==> config.mk <==
export PLATFORM = asap7
export DESIGN_NAME = servo_pwm_gen
export DESIGN_NICKNAME = d
export VERILOG_FILES = /design/src/rtl/servo_pwm_gen_pkg.sv /design/src/rtl/servo_us_tick.sv /design/src/rtl/servo_pwm_gen.sv
export SDC_FILE = /design/constraint.sdc
export NUM_CORES = 1
export LEC_CHECK = 0
export BUFFER_PORTS_ARGS = -buffer_cell BUFx2_ASAP7_75t_R
export CAP_MARGIN = 20
export CORE_MARGIN = 1.5
export CORE_UTILIZATION = 62
export CORNER = WC
export DETAILED_ROUTE_END_ITERATION = 10
export PLACE_DENSITY = 0.82
export REMOVE_ABC_BUFFERS = 1
export SETUP_SLACK_MARGIN = 40.0
export SYNTH_ARGS = -nofsm -noshare
export SYNTH_HDL_FRONTEND = slang
export SYNTH_SLANG_ARGS = --single-unit
==> constraint.sdc <==
# times in ps, capacitances in fF
create_clock -name clk -period 1675 [get_ports clk]
set_clock_uncertainty 5 [all_clocks]
set_input_delay 251.25 -clock clk [delete_from_list [all_inputs] [get_ports clk]]
set_output_delay 251.25 -clock clk [all_outputs]
set_load 2 [all_outputs]
==> src/rtl/servo_pwm_gen_pkg.sv <==
// Shared definitions for the servo PWM transmitter: FSM state encoding and
// default timing constants (also used by the servo input filter thresholds).
package servo_pwm_gen_pkg;

  typedef enum logic [1:0] {
    ST_IDLE = 2'd0,
    ST_HIGH = 2'd1,
    ST_LOW  = 2'd2
  } pwm_state_e;

  localparam int unsigned US_PER_S     = 1_000_000;
  localparam int unsigned DEF_CLK_HZ   = 50_000_000;
  localparam int unsigned DEF_FRAME_US = 20_000;
  localparam int unsigned DEF_MIN_US   = 1_000;
  localparam int unsigned DEF_MAX_US   = 2_000;
  localparam int unsigned DEF_POS_W    = 8;

endpackage

==> src/rtl/servo_us_tick.sv <==
// Microsecond prescaler: one-clock us_tick every CLK_HZ/1e6 clocks while en=1;
// held at zero while disabled so a frame always starts on a fresh microsecond.
module servo_us_tick
  import servo_pwm_gen_pkg::*;
#(
  parameter int unsigned CLK_HZ = DEF_CLK_HZ
) (
  input  logic clk,
  input  logic reset,
  input  logic en,
  output logic us_tick
);

  localparam int unsigned DIV   = CLK_HZ / US_PER_S;
  localparam int unsigned CNT_W = (DIV > 1) ? $clog2(DIV) : 1;
  localparam logic [CNT_W-1:0] LAST = CNT_W'(DIV - 1);

  logic [CNT_W-1:0] cnt_q;
  logic [CNT_W-1:0] cnt_d;

  always_comb begin
    cnt_d = cnt_q;
    if (!en || cnt_q == LAST) cnt_d = '0;
    else                      cnt_d = cnt_q + CNT_W'(1);
  end

  always_ff @(posedge clk or negedge reset) begin
    if (!reset) cnt_q <= '0;
    else        cnt_q <= cnt_d;
  end

  assign us_tick = en && (cnt_q == LAST);

endmodule

==> src/rtl/servo_pwm_gen.sv <==
// Servo PWM transmitter: one positive pulse per fixed frame, width linear in the
// commanded position; new positions take effect only at frame boundaries.
module servo_pwm_gen
  import servo_pwm_gen_pkg::*;
#(
  parameter int unsigned CLK_HZ   = DEF_CLK_HZ,
  parameter int unsigned FRAME_US = DEF_FRAME_US,
  parameter int unsigned MIN_US   = DEF_MIN_US,
  parameter int unsigned MAX_US   = DEF_MAX_US,
  parameter int unsigned POS_W    = DEF_POS_W
) (
  input  logic             clk,
  input  logic             reset,
  input  logic             enable,
  input  logic [POS_W-1:0] pos,
  input  logic             pos_valid,
  output logic             pos_ready,
  output logic             out,
  output logic             frame_start
);

  localparam int unsigned US_W   = $clog2(FRAME_US);
  localparam int unsigned SPAN   = MAX_US - MIN_US;
  localparam int unsigned PROD_W = POS_W + 11;
  localparam logic [US_W-1:0] FRAME_LAST = US_W'(FRAME_US - 1);
  localparam logic [US_W-1:0] WIDTH_RST  = US_W'(MIN_US + SPAN / 2);

  if ((CLK_HZ % US_PER_S) != 0 || CLK_HZ < US_PER_S) begin : g_bad_clk
    $error("servo_pwm_gen: CLK_HZ must be a non-zero multiple of 1 MHz");
  end
  if (MAX_US >= FRAME_US || MIN_US > MAX_US || SPAN > 2047) begin : g_bad_width
    $error("servo_pwm_gen: need MIN_US <= MAX_US < FRAME_US and span below 2048 us");
  end

  pwm_state_e       state_q, state_d;
  logic [US_W-1:0]  us_cnt_q, us_cnt_d;
  logic [US_W-1:0]  act_w_q, act_w_d;
  logic [US_W-1:0]  pend_w_q, pend_w_d;
  logic             pend_full_q, pend_full_d;
  logic             out_q, out_d;
  logic             frame_start_q, frame_start_d;

  logic             us_tick;
  logic             frame_end;
  logic             frame_go;
  logic             accept;
  logic [US_W-1:0]  act_last;
  logic [PROD_W-1:0] prod;
  logic [US_W-1:0]  new_w;

  servo_us_tick #(
    .CLK_HZ (CLK_HZ)
  ) u_tick (
    .clk     (clk),
    .reset   (reset),
    .en      (state_q != ST_IDLE),
    .us_tick (us_tick)
  );

  assign prod      = PROD_W'(pos) * PROD_W'(SPAN);
  assign new_w     = US_W'(MIN_US) + US_W'(prod >> POS_W);
  assign act_last  = act_w_q - US_W'(1);
  assign frame_end = us_tick && (us_cnt_q == FRAME_LAST);
  assign frame_go  = enable && ((state_q == ST_IDLE) || (state_q == ST_LOW && frame_end));
  assign accept    = pos_valid && !pend_full_q;

  // out follows the HIGH state one clock later, so frame_start leads the rising edge
  always_comb begin
    state_d       = state_q;
    us_cnt_d      = us_cnt_q;
    act_w_d       = act_w_q;
    pend_w_d      = pend_w_q;
    pend_full_d   = pend_full_q;
    frame_start_d = frame_go;
    out_d         = (state_q == ST_HIGH);

    if (state_q == ST_IDLE) us_cnt_d = '0;
    else if (us_tick)       us_cnt_d = frame_end ? '0 : us_cnt_q + US_W'(1);

    unique case (state_q)
      ST_IDLE: if (enable) state_d = ST_HIGH;
      ST_HIGH: if (us_tick && us_cnt_q == act_last) state_d = ST_LOW;
      ST_LOW:  if (frame_end) state_d = enable ? ST_HIGH : ST_IDLE;
      default: state_d = ST_IDLE;
    endcase

    if (frame_go && pend_full_q) begin
      act_w_d     = pend_w_q;
      pend_full_d = 1'b0;
    end
    if (accept) begin
      pend_w_d    = new_w;
      pend_full_d = 1'b1;
    end
  end

  always_ff @(posedge clk or negedge reset) begin
    if (!reset) begin
      state_q       <= ST_IDLE;
      us_cnt_q      <= '0;
      act_w_q       <= WIDTH_RST;
      pend_w_q      <= '0;
      pend_full_q   <= 1'b0;
      out_q         <= 1'b0;
      frame_start_q <= 1'b0;
    end else begin
      state_q       <= state_d;
      us_cnt_q      <= us_cnt_d;
      act_w_q       <= act_w_d;
      pend_w_q      <= pend_w_d;
      pend_full_q   <= pend_full_d;
      out_q         <= out_d;
      frame_start_q <= frame_start_d;
    end
  end

  assign pos_ready   = !pend_full_q;
  assign out         = out_q;
  assign frame_start = frame_start_q;

endmodule
==> results of run 1 <==
Yosys cell counts, drive strengths merged:
cell type and n:
AND2 23, AND3 37, AND4 6, AND5 5, AO21 19, AO211 2, AO22 1, AO221 1
AO32 2, AOI21 16, AOI211 1, AOI22 2, BUF 17, DFFASRHQN 48, FA 17, INV 40
MAJ 5, NAND2 32, NAND3 6, NOR2 13, NOR3 1, OA21 13, OA211 4, OA22 1
OA31 1, OAI21 8, OR2 11, OR3 16, OR4 7, OR5 2, TIEHI 1, XNOR2 27
XOR2 29
stage by stage:
step | area, µm² | setup slack (ps) | std cells | util [%]
2_1_floorplan | 58.23 | 536.4 | 444 | -
3_3_place_gp | 61.37 | 397.9 | 529 | 67.56
3_5_place_dp | 61.37 | 360.9 | 529 | 67.56
4_1_cts | 61.80 | 452.8 | 535 | 68.04
5_1_grt | 61.80 | 408.6 | 535 | 68.04
6_report | 61.80 | 454.1 | 535 | 68.04
critical path, stage by stage:
cell and delay, ps:
BUFx2 69, FAx1 123, FAx1 79, INVx1 30, FAx1 79, INVx1 30, FAx1 132, INVx1 42
FAx1 60, MAJx2 59, AND2x2 32, OR3x1 58, AO221x1 58, NAND3x1 35, AO211x2 61, OR2x2 34
OA211x2 36
cell type report:
class | count | area [µm²]
Multi-Input combinational cell | 308 | 36.04
Fill cell | 475 | 29.03
Sequential cell | 48 | 18.20
Tie cell | 48 | 2.100
Tap cell | 70 | 2.041
Inverter | 40 | 1.895
Timing Repair Buffer | 15 | 1.094
Clock buffer | 5 | 0.3645
Clock inverter | 1 | 0.07290
registers in the layout, summed over array words and instances (netlist names):
register,flops
act_w_q,11
frame_start,1
out,1
pend_full_q,1
pend_w_q,11
state_q,2
u_tick.cnt_q,6
us_cnt_q,15
power by group:
group          switching [mW]  leakage [nW]  internal, mW
combinational          0.0380           453        0.0493
sequential            0.00785           111        0.0330
clock                 0.00780          5.78       0.00262
total                  0.0536           570        0.0849
layer usage:
metal | vias up | wire length, µm
M1 | 1399 | -
M6 | 0 | 0
M7 | - | 0
M5 | 0 | 18
M4 | 20 | 42
M3 | 130 | 465
M2 | 2002 | 286
final timing paths:
kind,slack (ps),from,end
min reg2reg,76,pend_w_q[10],pend_w_q[10]
min,76,pend_w_q[10],pend_w_q[10]
max,454,pos[3],pend_w_q[9]
max in group asynchronous,1270,reset,act_w_q[10]
min in group asynchronous,165,reset,u_tick.cnt_q[3]
max reg2reg,1006,state_q[0],act_w_q[8]
cells by family (layout without fill, tap and decap cells):
family | Yosys count | after routing | share of synthesized area, %
buffers and inverters | 57 | 61 | 6.434
AOI/OAI and AO/OA | 71 | 71 | 13.90
xor gates and xnor gates | 56 | 56 | 15.58
other | 1 | 48 | 0.07540
DFF | 48 | 48 | 31.36
and+or+nand+nor | 159 | 159 | 25.53
adders and majority gates | 22 | 22 | 7.112
==> impl_metrics.env, run 1 <==
export IMPL_syn_area_um2=58.01
export IMPL_clock_sinks=48
export IMPL_post_route_min_period_ps=1221
export IMPL_gp_congestion=0.5428
export IMPL_grtUsagem4_pct=0.9773
export IMPL_via_count=3551
export IMPL_hold_viol=0
export IMPL_final_nets=495
export IMPL_dp_final_hpwl_um=666.8
export IMPL_diodes=0
export IMPL_grt_util_m2_pct=13.28
export IMPL_cts_tree="done"
export IMPL_grt_pass1_wl_um=1478
export IMPL_wl_per_cell_um=1.520
export IMPL_grt_start_max_net_pins=31
export IMPL_ys_ff_latch=48
export IMPL_p_leak_nw=569.5
export IMPL_cp_start_kind="input pin"
export IMPL_cts_resized_gates=0
export IMPL_power_density_nw_per_um2=2250
export IMPL_maxSlewViolCount=0
export IMPL_drive_gt1_share_pct=29.25
export IMPL_rsz0062_at_grt="no"
export IMPL_grt_util_m3_pct=15.41
export IMPL_overflow=0
export IMPL_fmax_mhz=819.1
export IMPL_cp_arrival_ps=1272
export IMPL_viasPerCell=6.637
export IMPL_drc=0
export IMPL_cp_required_ps=1726
export IMPL_ys_warn_count=1
export IMPL_post_cts_repair_setup_buffers=0
export IMPL_clockBufferDepth=2
export IMPL_drt_antenna_violating_nets=0
export IMPL_die_area_um2=160.6
export IMPL_status="finished clean"
export IMPL_ys_types=40
export IMPL_hp_class="register to register"
export IMPL_core_um2=90.83
export IMPL_die_h_um=12.67
export IMPL_drt_initial_drc_count=53
export IMPL_synth_avg_cell_area_um2=0.1401
export IMPL_clock_tree_root_cell="BUFx2"
export IMPL_worst_pin_slew_ps=211.9
export IMPL_critPathKind="input pin to register"
export IMPL_fp_dieW_um=12.67
export IMPL_wl_um=813
export IMPL_io_buffers=14
export IMPL_peakVddDrop_v=0.001054
export IMPL_placementRows=35
export IMPL_start_util_pct=63.87
export IMPL_tns_ps=0
export IMPL_finalCritPeriodShare_pct=72.89
export IMPL_cts_buffers_inserted=5
export IMPL_yosys_top_cells_area="DFFASRHQNx1 31%, XOR2x2 7.7%, XNOR2x2 6.6%"
export IMPL_synth_cells=414
export IMPL_end_kind="register"
export IMPL_yosysSeqAreaShare_pct=31.36
export IMPL_first_pass_iters=4
export IMPL_cts_hold_buf=0
export IMPL_reg2reg_depth=8
export IMPL_slew_headroom_pct=33.78
export IMPL_top_usage_layer="M3"
export IMPL_cts_clk_slew_worst_paths_ps=61
export IMPL_grtUsageTotal_pct=6.515
export IMPL_layout_common_cells="48 x DFFASRHQNx1, 48 x TIEHIx1, 37 x INVx1, 37 x AND3x1, 32 x NAND2x1"
export IMPL_maxCapViolCount=0
export IMPL_final_setup_viol_count=0
export IMPL_clk_latency_ps=84
export IMPL_holdWs_ps=75.81
export IMPL_syn2layout_area_growth_pct=6.534
export IMPL_htree_levels=2
export IMPL_totalPowerFinal_uw=139.1
export IMPL_yosys_area_top_type="DFFASRHQNx1"
export IMPL_hold_depth=1
export IMPL_yosysTopAreaCellShare_pct=31.36
export IMPL_grt_pass1_vias=3476
export IMPL_io_pins=15
export IMPL_path_max_fanout=16
Power figures use the tool's default switching activity.
==> run 2, diff against run 1 <==
--- a/config.mk
+++ b/config.mk
@@ -5,6 +5,7 @@
 export SDC_FILE = /design/constraint.sdc
 export NUM_CORES = 1
 export LEC_CHECK = 0
+export ABC_AREA = 1
 export BUFFER_PORTS_ARGS = -buffer_cell BUFx2_ASAP7_75t_R
 export CAP_MARGIN = 20
 export CORE_MARGIN = 1.5
==> constraint.sdc (replaced) <==
# times in ps, capacitances in fF
create_clock -name clk -period 1190 [get_ports clk]
set_clock_uncertainty 5 [all_clocks]
set_input_delay 178.5 -clock clk [delete_from_list [all_inputs] [get_ports clk]]
set_output_delay 178.5 -clock clk [all_outputs]
set_load 2 [all_outputs]
==> impl_metrics.env, run 2 <==
export IMPL_viasPerCell=6.404
export IMPL_cts_buffers_inserted=5
export IMPL_fp_dieW_um=12.96
export IMPL_ys_types=35
export IMPL_drt_initial_drc_count=30
export IMPL_largestRegisters="us_cnt_q x15, act_w_q x11, pend_w_q x11"
export IMPL_grt_pass1_wl_um=1668
export IMPL_cts_tree="done"
export IMPL_top_register="us_cnt_q"
export IMPL_wl_um=947
export IMPL_dp_final_hpwl_um=811.7
export IMPL_setup_slack_ps=193.2
export IMPL_clockBufferDepth=2
export IMPL_hold_viol=0
export IMPL_path_max_fanout=11
export IMPL_maxCapViolCount=0
export IMPL_worst_pin_slew_ps=264.7
export IMPL_async_flop_share_pct=100.0
export IMPL_ys_warn_count=1
export IMPL_place_area_um2=65.49
export IMPL_clk_latency_ps=84
export IMPL_clock_tree_root_cell="BUFx2"
export IMPL_peakVddDrop_v=0.0009233
export IMPL_start_util_pct=63.66
export IMPL_via_count=3932
export IMPL_first_pass_iters=4
export IMPL_drive_gt1_share_pct=19.56
export IMPL_tns_ps=0
export IMPL_layout_common_cells="84 x INVx1, 51 x NAND2x1, 48 x NOR2x1, 48 x DFFASRHQNx1, 48 x TIEHIx1"
export IMPL_fmax_mhz=1003
export IMPL_holdWs_ps=75.65
export IMPL_drt_antenna_violating_nets=0
export IMPL_post_route_min_period_ps=996.8
export IMPL_hp_class="register to register"
export IMPL_finalCritPeriodShare_pct=83.76
export IMPL_status="finished clean"
export IMPL_final_nets=571
export IMPL_syn2layout_area_growth_pct=7.564
export IMPL_yosys_area_top_type="DFFASRHQNx1"
export IMPL_final_setup_viol_count=0
export IMPL_grtUsageTotal_pct=7.320
export IMPL_cts_resized_gates=0
export IMPL_end_kind="register"
export IMPL_wl_per_cell_um=1.542
export IMPL_slew_headroom_pct=17.27
export IMPL_io_pins=15
export IMPL_synth_avg_cell_area_um2=0.1257
export IMPL_die_h_um=12.96
export IMPL_cp_start_kind="input pin"
export IMPL_core_um2=96.58
export IMPL_yosysSeqAreaShare_pct=29.59
export IMPL_ys_ff_latch=48
export IMPL_cts_clk_slew_worst_paths_ps=55
export IMPL_n_fill_cell=548
export IMPL_drc=0
export IMPL_cp_arrival_ps=1042
export IMPL_clock_sinks=48
export IMPL_htree_levels=2
export IMPL_gp_congestion=0.5755
export IMPL_place_worst_setup_slack_ps=96.40
export IMPL_overflow=0
export IMPL_die_area_um2=167.9
export IMPL_placementRows=36
export IMPL_final_util_pct=68.48
export IMPL_post_cts_repair_setup_buffers=0
export IMPL_design_area_um2=66.13
export IMPL_synthTopCellsByCount="84 x INVx1, 51 x NAND2x1, 48 x DFFASRHQNx1, 48 x NOR2x1, 30 x XOR2x2"
export IMPL_diodes=0
export IMPL_synthMostInstantiatedCell="INVx1"
export IMPL_cts_hold_buf=0
export IMPL_synth_cells=489
export IMPL_p_leak_nw=649.9
export IMPL_cp_required_ps=1236
export IMPL_critPathKind="input pin to register"
export IMPL_rsz0062_at_grt="no"
export IMPL_yosysTopAreaCellShare_pct=29.59
export IMPL_yosys_top_cells_area="DFFASRHQNx1 30%, XOR2x2 7.8%, NAND2x1 7.3%"
export IMPL_synthFlopType="DFFASRHQNx1"
export IMPL_largest_reg_flops=15
export IMPL_grt_pass1_vias=3878
export IMPL_syn_area_um2=61.48
export IMPL_power_density_nw_per_um2=2012
export IMPL_maxSlewViolCount=0
export IMPL_layout_commonest_cell="INVx1"
export IMPL_grt_start_max_net_pins=38
export IMPL_io_buffers=14
run 2: logic make-up after synthesis:
kind of cell	after synthesis	share of synthesized area (%)
xor+xnor	36	9.414
buf+inv	102	8.181
flops	48	29.59
simple gates	182	28.43
fa+ha+maj	20	6.284
compound gates	100	18.02
other cells	1	0.07114
run 2: final cells by class:
type | instances | area [µm²] | area share [%]
clock buffers | 7 | 0.6415 | 0.9700
well taps | 72 | 2.100 | 3.175
repair buffers | 15 | 1.094 | 1.653
flip-flops and latches | 48 | 18.20 | 27.51
tie cells | 48 | 2.100 | 3.175
multi-input cells | 338 | 38.21 | 57.78
inverters | 86 | 3.791 | 5.732
run 2: per-stage QoR:
stage | std cells | power (mW)
2_1_floorplan | 520 | 0.1089
3_3_place_gp | 607 | 0.1146
3_5_place_dp | 607 | 0.1166
4_1_cts | 614 | 0.1337
5_1_grt | 614 | 0.1394
6_report | 614 | 0.1331
run 2: report_power, final:
group	internal (mW)	total, mW	switching (mW)
sequential	0.0342	0.0371	0.00271
clock	0.00678	0.0178	0.0110
combinational	0.0338	0.0782	0.0439
total	0.0748	0.133	0.0576
run 2: path summary, 6_finish.rpt:
path | from | to | slack, ps | depth (start not counted)
worst max-delay path | pos[3] | pend_w_q[10] | 193 | 17
worst min-delay path | pend_w_q[5] | pend_w_q[5] | 76 | 1
worst max register to register | state_q[0] | act_w_q[3] | 530 | 8
worst min register to register | pend_w_q[5] | pend_w_q[5] | 76 | 1
max in group asynchronous | reset | act_w_q[3] | 850 | 2
min in group asynchronous | reset | us_cnt_q[14] | 78 | 1
run 2: metal layers:
layer | track usage (%) | vias up | wire (µm)
M1 | - | 1563 | -
M2 | 16.15 | 2191 | 351
M3 | 16.50 | 165 | 517
M4 | 0.9290 | 13 | 60
M5 | 1.641 | 0 | 17
M6 | 0 | 0 | 0
M7 | 0 | - | 0
run 2: worst max-delay path, stage by stage:
cell and delay, ps:
BUFx2 56, FAx1 116, FAx1 70, INVx1 29
FAx1 99, INVx1 31, FAx1 92, INVx1 41
FAx1 47, NAND2x1 40, AOI211x1 46, OAI21x1 38
NOR2x1 30, OAI21x1 41, NOR2x1 32, AND2x2 36
OAI21x1 17
==> run 3, diff against run 2 <==
--- a/config.mk
+++ b/config.mk
@@ -5,14 +5,14 @@
 export SDC_FILE = /design/constraint.sdc
 export NUM_CORES = 1
 export LEC_CHECK = 0
-export ABC_AREA = 1
+export ABC_AREA = 0
 export BUFFER_PORTS_ARGS = -buffer_cell BUFx2_ASAP7_75t_R
 export CAP_MARGIN = 20
 export CORE_MARGIN = 1.5
-export CORE_UTILIZATION = 62
+export CORE_UTILIZATION = 57
 export CORNER = WC
 export DETAILED_ROUTE_END_ITERATION = 10
-export PLACE_DENSITY = 0.82
+export PLACE_DENSITY = 0.79
 export REMOVE_ABC_BUFFERS = 1
 export SETUP_SLACK_MARGIN = 40.0
 export SYNTH_ARGS = -nofsm -noshare
==> constraint.sdc (replaced) <==
# times in ps, capacitances in fF
create_clock -name clk -period 880 [get_ports clk]
set_clock_uncertainty 5 [all_clocks]
set_input_delay 132 -clock clk [delete_from_list [all_inputs] [get_ports clk]]
set_output_delay 132 -clock clk [all_outputs]
set_load 2 [all_outputs]
==> impl_metrics.env, run 3 (synthesis gave the netlist of run 1 again) <==
export IMPL_status="finished with violations"
export IMPL_violations="negative setup slack"
export IMPL_rsz0062_at_grt="yes"
export IMPL_hold_viol=0
export IMPL_htree_levels=2
export IMPL_grtUsageTotal_pct=6.941
export IMPL_syn2layout_area_growth_pct=15.71
export IMPL_finalCritPeriodShare_pct=109.9
export IMPL_totalPowerFinal_uw=310.3
export IMPL_power_density_nw_per_um2=4622
export IMPL_worst_pin_slew_ps=199.4
export IMPL_place_worst_setup_slack_ps=-217.1
export IMPL_first_pass_iters=4
export IMPL_final_setup_viol_count=7
export IMPL_io_buffers=14
export IMPL_final_util_pct=68.76
export IMPL_layout_commonest_cell="BUFx2"
export IMPL_holdWs_ps=60.98
export IMPL_grt_pass1_vias=3745
export IMPL_combPwrFrac_pct=67.1
export IMPL_reg2reg_depth=8
export IMPL_top_register="us_cnt_q"
export IMPL_p_leak_nw=657.1
export IMPL_dp_final_hpwl_um=747.6
export IMPL_multiInputGateArea_um2=36.16
export IMPL_cts_buffers_inserted=5
export IMPL_largest_reg_flops=15
export IMPL_r2r_start="act_w_q[0]"
export IMPL_p_seq_share_pct=25.1
export IMPL_hp_class="input pin to asynchronous set/reset pin"
export IMPL_start_util_pct=59.42
export IMPL_slew_headroom_pct=37.69
export IMPL_io_pins=15
export IMPL_viasPerCell=6.497
export IMPL_die_area_um2=171.3
export IMPL_via_count=3859
export IMPL_cp_arrival_ps=1016
export IMPL_path_common_cell="FAx1"
export IMPL_post_route_min_period_ps=967.0
export IMPL_cp_depth=17
export IMPL_wl_um=925
export IMPL_cp_required_ps=929
export IMPL_end_kind="register"
export IMPL_largestRegisters="us_cnt_q x15, act_w_q x11, pend_w_q x11"
export IMPL_layout_common_cells="61 x BUFx2, 48 x DFFASRHQNx1, 48 x TIEHIx1"
export IMPL_placementRows=36
export IMPL_clock_sinks=48
export IMPL_path_cells="BUFx12f, FAx1, FAx1, INVx1, FAx1, INVx1, FAx1, INVx1, FAx1, AND2x2, OA21x2, OR3x1, AO221x1, NAND3x1, AO211x2, OR2x2, OA211x2"
export IMPL_cts_clk_slew_worst_paths_ps=60
export IMPL_drive_gt1_share_pct=37.55
export IMPL_clock_tree_root_cell="BUFx2"
export IMPL_drc=0
export IMPL_die_h_um=13.09
export IMPL_wl_per_cell_um=1.557
export IMPL_m2Wirelength_um=317
export IMPL_clkPwrFrac_pct=7.8
export IMPL_sw_frac_of_total_pct=36.77
export IMPL_n_fill_cell=458
export IMPL_core_um2=97.63
export IMPL_crit_slowest_cell="FAx1"
export IMPL_p_int_uw=195.5
export IMPL_wl_m4_um=53
export IMPL_grt_pass1_wl_um=1602
export IMPL_clockBufferDepth=2
export IMPL_fmax_mhz=1034
export IMPL_path_buf_inv=4
export IMPL_max_stage_delay_ps=109
export IMPL_rrSetupSlack_ps=302
export IMPL_p_switching_uw=114.1
export IMPL_diodes=0
export IMPL_cp_start_kind="input pin"
export IMPL_grt_start_max_net_pins=27
export IMPL_clk_latency_ps=83
export IMPL_drt_antenna_violating_nets=0
export IMPL_final_seq_area_um2=18.20
export IMPL_m3_length_um=531
export IMPL_fp_dieW_um=13.09
export IMPL_overflow=0
export IMPL_peakVddDrop_v=0.002177
export IMPL_critPathLaunch="pos[2]"
export IMPL_maxSlewViolCount=0
export IMPL_crit_end="pend_w_q[9]"
export IMPL_cts_tree="done"
export IMPL_path_max_fanout=4
export IMPL_rr_endpoint="state_q[1]"
export IMPL_maxCapViolCount=0
export IMPL_final_nets=550
export IMPL_setup_slack_ps=-87.01
export IMPL_tns_ps=-436.6
export IMPL_gp_congestion=0.5486
export IMPL_drt_initial_drc_count=92
export IMPL_cp_top_family="adder cells"
export IMPL_critPathKind="input pin to register"
-- run 3: layout make-up --
cell class	count	share of cell area (%)
multi-input cells	308	53.87
tie cells	48	3.128
inverters	40	2.845
repair buffers	70	8.905
flip-flops and latches	48	27.11
well taps	72	3.128
clock buffers	8	1.021
-- run 3: worst min-delay path by stage --
stage | endpoint | slack, ps | depth (start not counted)
2_1_floorplan | pend_w_q[10] | 74 | 1
3_3_place_gp | pend_w_q[10] | 78 | 1
3_5_place_dp | pend_w_q[10] | 78 | 1
4_1_cts | us_cnt_q[13] | 62 | 1
5_1_grt | us_cnt_q[10] | 61 | 1
6_report | us_cnt_q[10] | 61 | 1
-- run 3: power by group through the flow --
| stage | Clock, mW | Combinational, mW | Sequential, mW |
|---|---|---|---|
| after floorplan | 0 | 0.154 | 0.0775 |
| after global placement | 0 | 0.189 | 0.0792 |
| after detailed placement | 0 | 0.192 | 0.0796 |
| after CTS | 0.0244 | 0.203 | 0.0782 |
| after global routing | 0.0256 | 0.218 | 0.0794 |
| final | 0.0241 | 0.208 | 0.0780 |
-- run 3: layer usage --
metal  GRT usage, %  part of all wire, %
M2            14.14                   34
M3            16.39                   57
M4           0.8962                  5.7
M5            1.915                  2.4
M6                0                    0
M7                0                    0
-- run 3: worst register-to-register path: stages, from the launching register on --
cell	delay, ps
DFFASRHQNx1	128
AND3x1	67
AND3x1	60
AND4x1	65
AND3x1	56
AO21x1	34
AND5x1	67
AND3x1	42
AO21x1	28
-- run 3: repair_timing --
item                       in CTS  in global routing
setup endpoints to repair       7                  8
gates resized for setup        20                  2
hold buffers                    0                  0
pin swaps                      19                  8
setup buffers                   4                  1
-- run 3: metrics by stage --
stage	cell area (µm²)	instances
floorplan	58.23	444
global placement	65.22	581
detailed placement	65.22	581
CTS	66.98	593
global route	67.13	594
finish	67.13	594
